--- config.mk ---
export PLATFORM = ihp-sg13g2
export DESIGN_NAME = pll_reset_seq
export DESIGN_NICKNAME = d
export VERILOG_FILES = /design/src/rtl/pll_reset_seq.sv
export SDC_FILE = /design/constraint.sdc
export NUM_CORES = 1
export LEC_CHECK = 0
export ABC_AREA = 1
export BUFFER_PORTS_ARGS = -buffer_cell sg13g2_buf_1
export CAP_MARGIN = 20
export CORE_MARGIN = 24
export CORE_UTILIZATION = 50
export CTS_CLUSTER_DIAMETER = 40
export DETAILED_ROUTE_END_ITERATION = 7
export PLACE_DENSITY = 0.7
export SLEW_MARGIN = 40
export SYNTH_ARGS = -nofsm -noshare
export SYNTH_HDL_FRONTEND = slang
export SYNTH_SLANG_ARGS = --single-unit
--- constraint.sdc ---
create_clock -name clk -period 1.8 [get_ports clk]
set_input_delay 0.27 -clock clk [delete_from_list [all_inputs] [get_ports clk]]
set_output_delay 0.27 -clock clk [all_outputs]
set_load 0.01 [all_outputs]
--- src/rtl/pll_reset_seq.sv ---
// rtl/pll_reset_seq.sv - PLL lock driven memory/CPU reset sequencer
module pll_reset_seq #(
    parameter int STABLE_CYCLES = 1024,
    parameter int MEM_CYCLES    = 16
) (
    input  logic       clk,
    input  logic       reset,
    input  logic       locked,
    input  logic       soft_reset,
    output logic       mem_reset,
    output logic       cpu_reset,
    output logic       ready,
    output logic       lock_lost,
    output logic [1:0] state
);

    typedef enum logic [1:0] {
        WAIT_LOCK = 2'd0,
        SETTLE    = 2'd1,
        MEM_INIT  = 2'd2,
        RUN       = 2'd3
    } state_t;

    localparam logic [15:0] SETTLE_LAST = 16'(STABLE_CYCLES - 1);
    localparam logic [15:0] MEM_LAST    = 16'(MEM_CYCLES - 1);

    logic        sync1;
    logic        locked_s;
    state_t      cur;
    logic [15:0] count;

    always_ff @(posedge clk or posedge reset) begin
        if (reset) begin
            sync1    <= 1'b0;
            locked_s <= 1'b0;
        end else begin
            sync1    <= locked;
            locked_s <= sync1;
        end
    end

    assign state = cur;

    // Outputs are set alongside each state change so they are registered with it.
    always_ff @(posedge clk or posedge reset) begin
        if (reset) begin
            cur       <= WAIT_LOCK;
            count     <= 16'd0;
            mem_reset <= 1'b1;
            cpu_reset <= 1'b1;
            ready     <= 1'b0;
            lock_lost <= 1'b0;
        end else begin
            case (cur)
                WAIT_LOCK: begin
                    if (locked_s) begin
                        cur   <= SETTLE;
                        count <= 16'd0;
                    end
                end
                SETTLE: begin
                    if (!locked_s) begin
                        cur       <= WAIT_LOCK;
                        count     <= 16'd0;
                        lock_lost <= 1'b1;
                    end else if (count == SETTLE_LAST) begin
                        cur       <= MEM_INIT;
                        count     <= 16'd0;
                        mem_reset <= 1'b0;
                    end else begin
                        count <= count + 16'd1;
                    end
                end
                MEM_INIT: begin
                    if (!locked_s) begin
                        cur       <= WAIT_LOCK;
                        count     <= 16'd0;
                        lock_lost <= 1'b1;
                        mem_reset <= 1'b1;
                        cpu_reset <= 1'b1;
                        ready     <= 1'b0;
                    end else if (soft_reset) begin
                        count <= 16'd0;
                    end else if (count == MEM_LAST) begin
                        cur       <= RUN;
                        count     <= 16'd0;
                        cpu_reset <= 1'b0;
                        ready     <= 1'b1;
                    end else begin
                        count <= count + 16'd1;
                    end
                end
                RUN: begin
                    if (!locked_s) begin
                        cur       <= WAIT_LOCK;
                        count     <= 16'd0;
                        lock_lost <= 1'b1;
                        mem_reset <= 1'b1;
                        cpu_reset <= 1'b1;
                        ready     <= 1'b0;
                    end else if (soft_reset) begin
                        cur       <= MEM_INIT;
                        count     <= 16'd0;
                        mem_reset <= 1'b0;
                        cpu_reset <= 1'b1;
                        ready     <= 1'b0;
                    end
                end
                default: begin
                    cur       <= WAIT_LOCK;
                    count     <= 16'd0;
                    mem_reset <= 1'b1;
                    cpu_reset <= 1'b1;
                    ready     <= 1'b0;
                end
            endcase
        end
    end

endmodule
==> results.py, run 1 <==
metrics = {
    "run_status": {
        "status": "complete, no violations",
    },
    "synthesis": {
        "synth.cells.most_frequent": "sg13g2_nand2_1, sg13g2_nor2_1, sg13g2_dfrbpq_1",
        "syn-instance-count": 150,
        "cell_types_occupying_the_most_area_after_synthesis": "sg13g2_dfrbpq_1, sg13g2_nand2_1, sg13g2_nor2_1",
        "synth-seq-cells": 24,
        "synth-compound-area-share_pct": 6.224,
        "ys_seq_area_share_pct": 53.78,
        "synth_mux_area_share_pct": 0,
        "distinct_cell_type_count_after_synthesis": 18,
        "post-synth-top-count-cell": "sg13g2_nand2_1",
        "syn_area_per_cell_um2": 14.58,
        "postSynthNetCount": 154,
        "synth_xor_xnor_area_share_pct": 0.6639,
        "postSynth.topFlopCell": "sg13g2_dfrbpq_1",
        "synth_top_cell_area_share_pct": 53.78,
        "combinational_family_with_the_most_area_after_synthesis": "simple AND/OR/NAND/NOR gates",
        "netlist_area_um2": 2186,
        "synth.largest_area_cell": "sg13g2_dfrbpq_1",
        "synthesis.yosys.warnings": 1,
        "yosys.area_share.simple_pct": 34.11,
    },
    "place": {
        "io_buffer_count": 9,
        "placement.cell_area_um2": 2288,
        "gp_routability_congestion": 0.4443,
        "detailedPlace.worstSlack_ps": 489.3,
        "dp_hpwl_um": 2562,
    },
    "sta": {
        "clock.fmax_ghz": 0.7882,
        "worst_slew_margin_rel_pct": 90.76,
        "hold_ws_ps": 153.6,
        "grt_setup_unrepaired": "no",
        "timing_hold_violations_final": 0,
        "final.setup_skew_ps": 7.734,
        "finalCritPeriodShare_pct": 70.48,
        "finalWorstPathRequiredPeriod_ps": 1269,
        "tightestPinTransition_ps": 231.7,
        "timing_max_transition_violations_final": 0,
        "setup_ws_ps": 531.4,
        "final-setup-viol-count": 0,
        "totalNegativeSetupSlack_ps": 0,
        "fanout_violations": 0,
    },
    "floorplanning": {
        "die_area_um2": 13020,
        "die_height_um": 114.1,
        "rows": 16,
        "core_area_um2": 3977,
        "ioPinCount": 10,
        "n_tap_cell": 0,
        "fp.dieW_um": 114.1,
        "initial_core_util_pct": 54.97,
    },
    "detailed_routing": {
        "metal3RoutedLength_um": 1508,
        "routed_wl_um": 3305,
        "remaining_drc_errors": 0,
        "detailedRoute.firstIterationViolations": 56,
        "wl_metal2_um": 1728,
        "detailroute.wirelength.metal4_um": 67,
        "total_via_count_after_detailed_routing": 980,
        "total_iterations_of_the_first_detailed_routing_run": 4,
        "drtAntennaViolNets": 0,
        "highest_layer": "Metal4",
        "detail_route.wl_per_cell_um": 19.56,
        "viasPerCell": 5.799,
    },
    "clock_tree": {
        "cts_hold_buffers": 0,
        "post_cts.resized_instances": 0,
        "tritoncts": "done",
        "clock_latency_ps": 200,
        "clock_tree.root_cell": "sg13g2_buf_2",
        "cts.clk_slew.worst_paths_ps": 70,
        "cts_htree_levels": 2,
        "clock_buffers_created_by_tritoncts": 5,
        "cts_buffer_depth": 2,
        "postCtsSetupRepairBufs": 0,
        "cts.sink_count": 24,
    },
    "grt": {
        "overflow": 0,
        "via_count_of_the_first_global_routing_pass": 1015,
        "grt_first_pass_wirelength_um": 5594,
        "grt_start_max_net_pins": 9,
        "grt_antenna_before_repair": 0,
        "gr-usage-all-layers_pct": 3.904,
    },
    "setup_path": {
        "startpoint_type": "flip-flop",
        "type_of_the_setup_path_with_the_least_slack": "flip-flop to flip-flop",
        "required_ps": 1890,
        "worst-path-max-fanout": 7,
        "worstSetupEndpointType": "flip-flop",
        "crit_arrival_ps": 1360,
    },
    "worst_hold_path": {
        "hp-class": "input pin to flip-flop",
    },
    "cells_and_area": {
        "num_antenna_cells": 0,
        "area_growth_syn_to_layout_pct": 6.722,
        "final_nets": 175,
        "drive_above_1_share_pct": 7.692,
        "layout.cell_area.non_filler_um2": 2333,
    },
    "pwr": {
        "leakage_nw": 108.4,
        "powerDensity_nw_per_um2": 541.8,
        "power.ir.vdd_worst_v": 0.003618,
    },
    "job": {
        "maxCapViolations": 0,
    },
}
-- where the power goes --
group	internal, mW	total [mW]	switching [mW]
clock	0.0557	0.163	0.107
combinational	0.0838	0.252	0.169
sequential	0.808	0.849	0.0411
-- cell type report --
class | instances | area, µm²
Multi-Input combinational cell | 106 | 896.3
Fill cell | 234 | 1644
Timing Repair Buffer | 14 | 101.6
Sequential cell | 24 | 1176
Inverter | 20 | 114.3
Clock buffer | 5 | 45.36
-- cells by family (layout without fill, tap and decap cells) --
kind of cell,after synthesis,count (layout)
and+or+nand+nor,90,90
DFF,24,24
buffers and inverters,20,39
AOI/OAI and AO/OA,15,15
xor gates and xnor gates,1,1
-- worst max-delay path: stages, from the launching register on --
cell and delay, ps:
sg13g2_dfrbpq_1 240, sg13g2_nand2_2 70, sg13g2_nor3_1 170, sg13g2_nand3_1 180, sg13g2_nor2_2 170, sg13g2_nand3_1 160
sg13g2_nand2_1 60, sg13g2_nand2_1 50, sg13g2_nor2_1 50
-- worst paths after layout --
kind,start,endpoint,slack [ps],cells past startpoint
max in group asynchronous,reset,count[1],1110,3
max,count[0],count[15],530,8
max reg2reg,count[0],count[15],530,8
min in group asynchronous,reset,count[7],380,2
min,locked,sync1,150,1
min reg2reg,sync1,locked_s,200,0
-- through the flow --
stage / utilization, % / cells / power [mW]
after global placement: 57.53 / 164 / 1.111
after global routing: 58.67 / 169 / 1.334
after floorplan: - / 150 / 1.028
final: 58.67 / 169 / 1.264
after CTS: 58.67 / 169 / 1.272
after detailed placement: 57.53 / 164 / 1.118
-- sequential cells by signal, summed over array words and instances (netlist names) --
| name | cells |
|---|---|
| locked_s | 1 |
| count | 16 |
| ready | 1 |
| mem_reset | 1 |
| sync1 | 1 |
| lock_lost | 1 |
| state | 2 |
| cpu_reset | 1 |
-- cell usage in the layout (no fill, tap or decap) --
master,n
sg13g2_nor2_2,3
sg13g2_dfrbpq_1,24
sg13g2_nand2_1,26
sg13g2_nand2b_1,1
sg13g2_buf_1,14
sg13g2_nand2_2,4
sg13g2_nand3_1,11
sg13g2_nor4_1,1
sg13g2_nor3_1,10
sg13g2_nor2_1,25
sg13g2_nor2b_1,5
sg13g2_and3_1,1
sg13g2_nand4_1,2
sg13g2_xnor2_1,1
sg13g2_and2_1,1
sg13g2_a21oi_1,10
sg13g2_inv_1,19
sg13g2_inv_4,1
sg13g2_buf_2,5
sg13g2_o21ai_1,5
-- routing by layer --
metal	track usage [%]	vias up
Metal1	-	541
Metal2	9.465	427
Metal3	6.493	12
Metal4	0	0
Metal5	0	-
No activity file was read; power rests on OpenSTA's default activity.
==> inputs of run 2 (changes only) <==
PLACE_DENSITY = 0.73   (was 0.7)
clock period = 1 ns   (was 1.8 ns; I/O delays follow)
==> run 2 against run 1 <==
  * The flow now finishes with violations (setup timing)
  * Non-clock buffer count rose by 56
  * Sequential share of layout area shrank 10 points
  * Sequential cell count unchanged
  * Setup slack lost 640 ps
  * Clock skew is 0.81 ps higher
  * Critical path depth unchanged
  * Maximum frequency grew 14%
  * Die area is the same
  * Critical endpoint is now state[0]
  * Largest cell class unchanged
==> results.py, run 2 (same netlist as run 1, synthesis figures left out) <==
metrics = {
    "cells_and_area": {
        "fin_cells": 228,
        "most_common_cell_after_layout_fill_and_taps_aside": "sg13g2_buf_1",
        "area_growth_syn_to_layout_pct": 34.85,
        "layout_common_cells": "sg13g2_buf_1, sg13g2_nand2_1, sg13g2_nor2_1, sg13g2_dfrbpq_1, sg13g2_inv_1",
        "drive_above_1_share_pct": 25.88,
        "final_nets": 231,
        "max_reg_flops": 16,
        "num_antenna_cells": 0,
        "max_flop_register": "count",
    },
    "detailed_routing": {
        "wl_metal2_um": 2362,
        "detailedRoute.firstIterationViolations": 93,
        "metal3RoutedLength_um": 1666,
        "remaining_drc_errors": 0,
        "routed_wl_um": 4288,
        "viasPerCell": 5.390,
        "total_iterations_of_the_first_detailed_routing_run": 4,
        "detail_route.wl_per_cell_um": 18.81,
        "drtAntennaViolNets": 0,
        "detailroute.wirelength.metal4_um": 258,
        "total_via_count_after_detailed_routing": 1229,
    },
    "sta": {
        "tightestPinTransition_ps": 233.2,
        "grt_setup_unrepaired": "yes",
        "final.setup_skew_ps": 8.540,
        "worst_slew_margin_rel_pct": 90.70,
        "timing_max_transition_violations_final": 0,
        "final-setup-viol-count": 14,
        "timing_hold_violations_final": 0,
        "finalWorstPathRequiredPeriod_ps": 1111,
        "clock.fmax_ghz": 0.9002,
        "finalCritPeriodShare_pct": 111.1,
        "fanout_violations": 0,
        "setup_ws_ps": -110.9,
    },
    "place": {
        "dp_hpwl_um": 2925,
        "detailedPlace.worstSlack_ps": -96.53,
        "dpl.cell_count": 207,
        "gp_routability_congestion": 0.4556,
        "io_buffer_count": 9,
    },
    "job": {
        "maxCapViolations": 0,
    },
    "pwr": {
        "pwr-share-comb_pct": 28.2,
        "power_frac_clock_pct": 12.9,
        "power.switching_mw": 0.6912,
        "swShare_pct": 26.53,
        "power_report.internal_total_mw": 1.914,
        "powerDensity_nw_per_um2": 883.7,
        "power.ir.vdd_worst_v": 0.01183,
        "leakage_nw": 79.37,
        "seqPwrFrac_pct": 58.9,
    },
    "floorplanning": {
        "ioPinCount": 10,
        "core_area_um2": 3977,
        "n_tap_cell": 0,
        "initial_core_util_pct": 54.97,
        "rows": 16,
        "die_height_um": 114.1,
        "die_area_um2": 13020,
        "fp.dieW_um": 114.1,
    },
    "setup_path": {
        "critical_path.cell_chain": "nor2_1, nand3_1, nor2b_2, nand3_1, buf_1, nand2_2, nand4_1, nand2_1",
        "type_of_the_setup_path_with_the_least_slack": "flip-flop to flip-flop",
        "critPathMostFrequentCell": "sg13g2_nand3_1",
        "crit_arrival_ps": 1200,
        "critical_path.slowest_cell": "sg13g2_dfrbpq_2",
        "worstSetupEndpointType": "flip-flop",
        "startpoint_type": "flip-flop",
        "required_ps": 1090,
        "worst-path-max-fanout": 3,
        "cp_slowest_stage_delay_ps": 210,
    },
    "grt": {
        "grt_first_pass_wirelength_um": 6933,
        "gr-usage-all-layers_pct": 4.808,
        "grt_antenna_before_repair": 0,
        "via_count_of_the_first_global_routing_pass": 1263,
        "grt_start_max_net_pins": 9,
        "overflow": 0,
    },
    "clock_tree": {
        "clock_tree.root_cell": "sg13g2_buf_2",
        "cts.sink_count": 24,
        "clock_buffers_created_by_tritoncts": 5,
        "cts_htree_levels": 2,
        "clock_latency_ps": 210,
        "tritoncts": "done",
        "cts_buffer_depth": 2,
        "cts.clk_slew.worst_paths_ps": 80,
    },
    "run_status": {
        "status": "finished with violations",
        "violations": "setup timing",
    },
    "worst_hold_path": {
        "hp-class": "input pin to async pin",
    },
}
-- run 2: final cells by class --
cell class	count	area (µm²)
Clock buffer	8	67.13
Fill cell	187	1029
Multi-Input combinational cell	106	1022
Sequential cell	24	1192
Timing Repair Buffer	70	544.3
Inverter	20	123.4
-- run 2: power groups by stage --
| stage | Combinational (mW) | Sequential [mW] | Clock (mW) |
|---|---|---|---|
| finish | 0.734 | 1.54 | 0.336 |
| global route | 0.814 | 1.54 | 0.388 |
| CTS | 0.632 | 1.52 | 0.347 |
| detailed placement | 0.593 | 1.55 | 0 |
| global placement | 0.574 | 1.54 | 0 |
| floorplan | 0.293 | 1.56 | 0 |
-- run 2: worst max-delay path: cells and delay by family (launching register included) --
kind	cells	cell delay, ps
AND/OR/NAND/NOR	7	680
buffers and inverters	1	110
flip-flops	1	210
-- run 2: timing repair --
action | 4_1_cts | 5_1_grt
resized for setup | 13 | 29
endpoints found under the hold margin | 0 | 1
setup buffers | 10 | 7
setup endpoints to repair | 18 | 20
hold buffers | 0 | 1
pin swaps | 13 | 20
-- run 2: layer usage --
layer | vias up | GRT usage (%) | part of all wire (%)
Metal3 | 42 | 7.315 | 39
Metal2 | 534 | 12.32 | 55
Metal1 | 653 | - | -
Metal4 | 0 | 0.2227 | 6.0
Metal5 | - | 0 | 0
-- run 2: final timing paths --
path | startpoint | endpoint | slack [ps] | cells after the start
worst max-delay path | count[6] | state[0] | -110 | 8
worst min-delay path | reset | count[3] | 170 | 2
worst max register to register | count[6] | state[0] | -110 | 8
worst min register to register | sync1 | locked_s | 210 | 0
max in group asynchronous | reset | cpu_reset | 530 | 3
min in group clk | sync1 | locked_s | 210 | 0
-- run 2: metrics by stage --
stage               util [%]  hold WS, ps  TNS [ps]  power [mW]  area [µm²]
floorplan                  -        182.2    -378.5       1.856        2190
global placement       65.74        184.5    -238.2       2.114        2615
detailed placement     65.74        189.6    -853.6       2.141        2615
CTS                    70.35        12.81    -92.77       2.498        2798
global route           74.13        154.0     -1810       2.739        2948
finish                 74.13        168.5    -663.7       2.605        2948
==> inputs of run 3 (changes only) <==
CORE_MARGIN = 20   (was 24)
==> run 3 against run 2 <==
  * The run still ends with setup timing unresolved
  * First-iteration DRC count is 13% lower
  * Final cell count is 0.44% lower
  * Sequential share of layout area is 0.80 points lower
  * Maximum frequency is 3.8% higher
  * Via count is 0.33% higher
  * Combinational power is 9.8% higher
  * Global-route usage is 0.46 points higher
  * Worst hold slack better by 27 ps
  * Clock power is 1% higher
  * Critical path depth stayed put
  * Sequential power hardly changed
  * Die area is 14% lower
==> results.py, run 3 (same netlist as run 1, synthesis figures left out) <==
metrics = {
    "setup_path": {
        "worst-path-max-fanout": 4,
        "reg2reg_setup_slack_ps": -70,
        "cp_slowest_stage_delay_ps": 220,
        "required_ps": 1090,
        "crit_path_start": "count[7]",
        "critical_path.slowest_cell": "sg13g2_dfrbpq_2",
        "type_of_the_setup_path_with_the_least_slack": "flip-flop to flip-flop",
        "startpoint_type": "flip-flop",
        "critPathMostFrequentCell": "sg13g2_nand3_1",
        "crit_arrival_ps": 1160,
        "critical-path-top-delay-family": "simple AND/OR/NAND/NOR gates",
        "worst_r2r_path_depth": 8,
        "r2r_start": "count[7]",
        "number_of_cells_on_the_critical_path": 8,
        "critical_path.cell_chain": "nand3_1, inv_1, nand3_1, nor2_2, nand3_1, nand2_1, nand2_1, nor2_1",
        "crit_buf_inv": 1,
        "worstSetupEndpointType": "flip-flop",
        "crit-reg2reg-capture": "count[15]",
        "crit_path_end": "count[15]",
    },
    "grt": {
        "grt-busiest-layer": "Metal2",
        "via_count_of_the_first_global_routing_pass": 1177,
        "overflow": 0,
        "grt_start_max_net_pins": 9,
        "grt_antenna_before_repair": 0,
        "gr-usage-metal2_pct": 14.45,
        "grt_first_pass_wirelength_um": 6400,
        "gr-usage-all-layers_pct": 5.267,
        "grtUsagemetal4_pct": 0.08838,
        "grt_util_metal3_pct": 7.472,
    },
    "detailed_routing": {
        "drtAntennaViolNets": 0,
        "routed_wl_um": 4273,
        "total_iterations_of_the_first_detailed_routing_run": 4,
        "remaining_drc_errors": 0,
        "total_via_count_after_detailed_routing": 1233,
        "detail_route.wl_per_cell_um": 18.82,
        "detailedRoute.firstIterationViolations": 81,
        "viasPerCell": 5.432,
    },
    "floorplanning": {
        "die_area_um2": 11260,
        "core_area_um2": 3977,
        "ioPinCount": 10,
        "rows": 16,
        "initial_core_util_pct": 54.97,
        "n_tap_cell": 0,
        "fp.dieW_um": 106.1,
        "die_height_um": 106.1,
    },
    "pwr": {
        "design_power_total_mw": 2.669,
        "power_frac_clock_pct": 12.8,
        "powerDensity_nw_per_um2": 884.6,
        "seqPwrFrac_pct": 57.0,
        "swShare_pct": 26.34,
        "pwr-share-comb_pct": 30.2,
        "power_report.internal_total_mw": 1.966,
        "power.switching_mw": 0.7030,
        "leakage_nw": 77.96,
        "power.ir.vdd_worst_v": 0.009916,
    },
    "worst_hold_path": {
        "hp-class": "input pin to async pin",
    },
    "place": {
        "placement.cell_area_um2": 2600,
        "gp_routability_congestion": 0.4531,
        "dp_hpwl_um": 2924,
        "detailedPlace.worstSlack_ps": -61.81,
        "io_buffer_count": 9,
        "dpl.cell_count": 205,
    },
    "run_status": {
        "status": "finished with violations",
        "violations": "setup timing",
    },
    "clock_tree": {
        "cts.clk_slew.worst_paths_ps": 70,
        "clock_tree.root_cell": "sg13g2_buf_2",
        "cts_htree_levels": 2,
        "clock_buffers_created_by_tritoncts": 5,
        "tritoncts": "done",
        "clock_latency_ps": 210,
        "cts_buffer_depth": 2,
        "cts.sink_count": 24,
    },
    "sta": {
        "final-setup-viol-count": 10,
        "final.setup_skew_ps": 7.393,
        "clock.fmax_ghz": 0.9346,
        "timing_max_transition_violations_final": 0,
        "hold_ws_ps": 195.8,
        "timing_hold_violations_final": 0,
        "worst_slew_margin_rel_pct": 90.88,
        "tightestPinTransition_ps": 228.7,
        "fanout_violations": 0,
        "setup_ws_ps": -70.03,
        "finalCritPeriodShare_pct": 107.0,
        "grt_setup_unrepaired": "yes",
        "totalNegativeSetupSlack_ps": -390.6,
        "finalWorstPathRequiredPeriod_ps": 1070,
    },
    "cells_and_area": {
        "layout.cell_area.non_filler_um2": 3017,
        "most_common_cell_after_layout_fill_and_taps_aside": "sg13g2_buf_1",
        "final_nets": 230,
        "layout_common_cells": "sg13g2_buf_1, sg13g2_nand2_1, sg13g2_nor2_2, sg13g2_inv_1, sg13g2_buf_2",
        "drive_above_1_share_pct": 31.72,
        "final.fill_count": 180,
        "final_core_utilization_pct": 75.87,
        "fin_cells": 227,
        "sequential_cell_area_um2": 1196,
        "max_flop_register": "count",
        "multi_input_area_um2": 1051,
        "max_reg_flops": 16,
        "area_growth_syn_to_layout_pct": 38.01,
        "num_antenna_cells": 0,
    },
    "job": {
        "maxCapViolations": 0,
    },
}
==> run 3: cell type report <==
cell class | instances | area share, %
Inverter | 20 | 4.269
Sequential cell | 24 | 39.63
Timing Repair Buffer | 69 | 19.06
Clock buffer | 8 | 2.225
Multi-Input combinational cell | 106 | 34.82
==> run 3: power by group through the flow <==
| stage | Sequential (mW) | Combinational (mW) | Clock [mW] |
|---|---|---|---|
| floorplan | 1.56 | 0.293 | 0 |
| global placement | 1.54 | 0.567 | 0 |
| detailed placement | 1.55 | 0.582 | 0 |
| CTS | 1.51 | 0.622 | 0.346 |
| global route | 1.53 | 0.878 | 0.389 |
| finish | 1.52 | 0.806 | 0.341 |
==> run 3: what timing repair did <==
action                                  4_1_cts  5_1_grt
hold buffers                                  0        1
pin swaps                                     8       12
resized for setup                            14       45
setup buffers                                 8        6
endpoints found under the setup margin       19       20
hold endpoints to repair                      0        1
==> run 3: worst min path at each step <==
| stage | from | endpoint | slack, ps | cells after the start |
|---|---|---|---|---|
| after global placement | sync1 | locked_s | 190 | 0 |
| after CTS | locked | sync1 | 10 | 1 |
| after floorplan | locked | sync1 | 180 | 0 |
| after global routing | reset | count[3] | 180 | 2 |
| after detailed placement | sync1 | locked_s | 190 | 0 |
| final | reset | count[3] | 200 | 2 |
==> run 3: metal layers <==
metal	up-vias	routed length, µm	part of all wire, %
Metal4	0	108	2.5
Metal5	-	0	0
Metal3	25	1672	39
Metal2	553	2493	58
Metal1	655	-	-
==> run 3: worst register-to-register path, stage by stage, from the launching register on <==
cell	delay (ps)
sg13g2_dfrbpq_2	220
sg13g2_nand3_1	140
sg13g2_inv_1	60
sg13g2_nand3_1	120
sg13g2_nor2_2	110
sg13g2_nand3_1	140
sg13g2_nand2_1	60
sg13g2_nand2_1	50
sg13g2_nor2_1	60
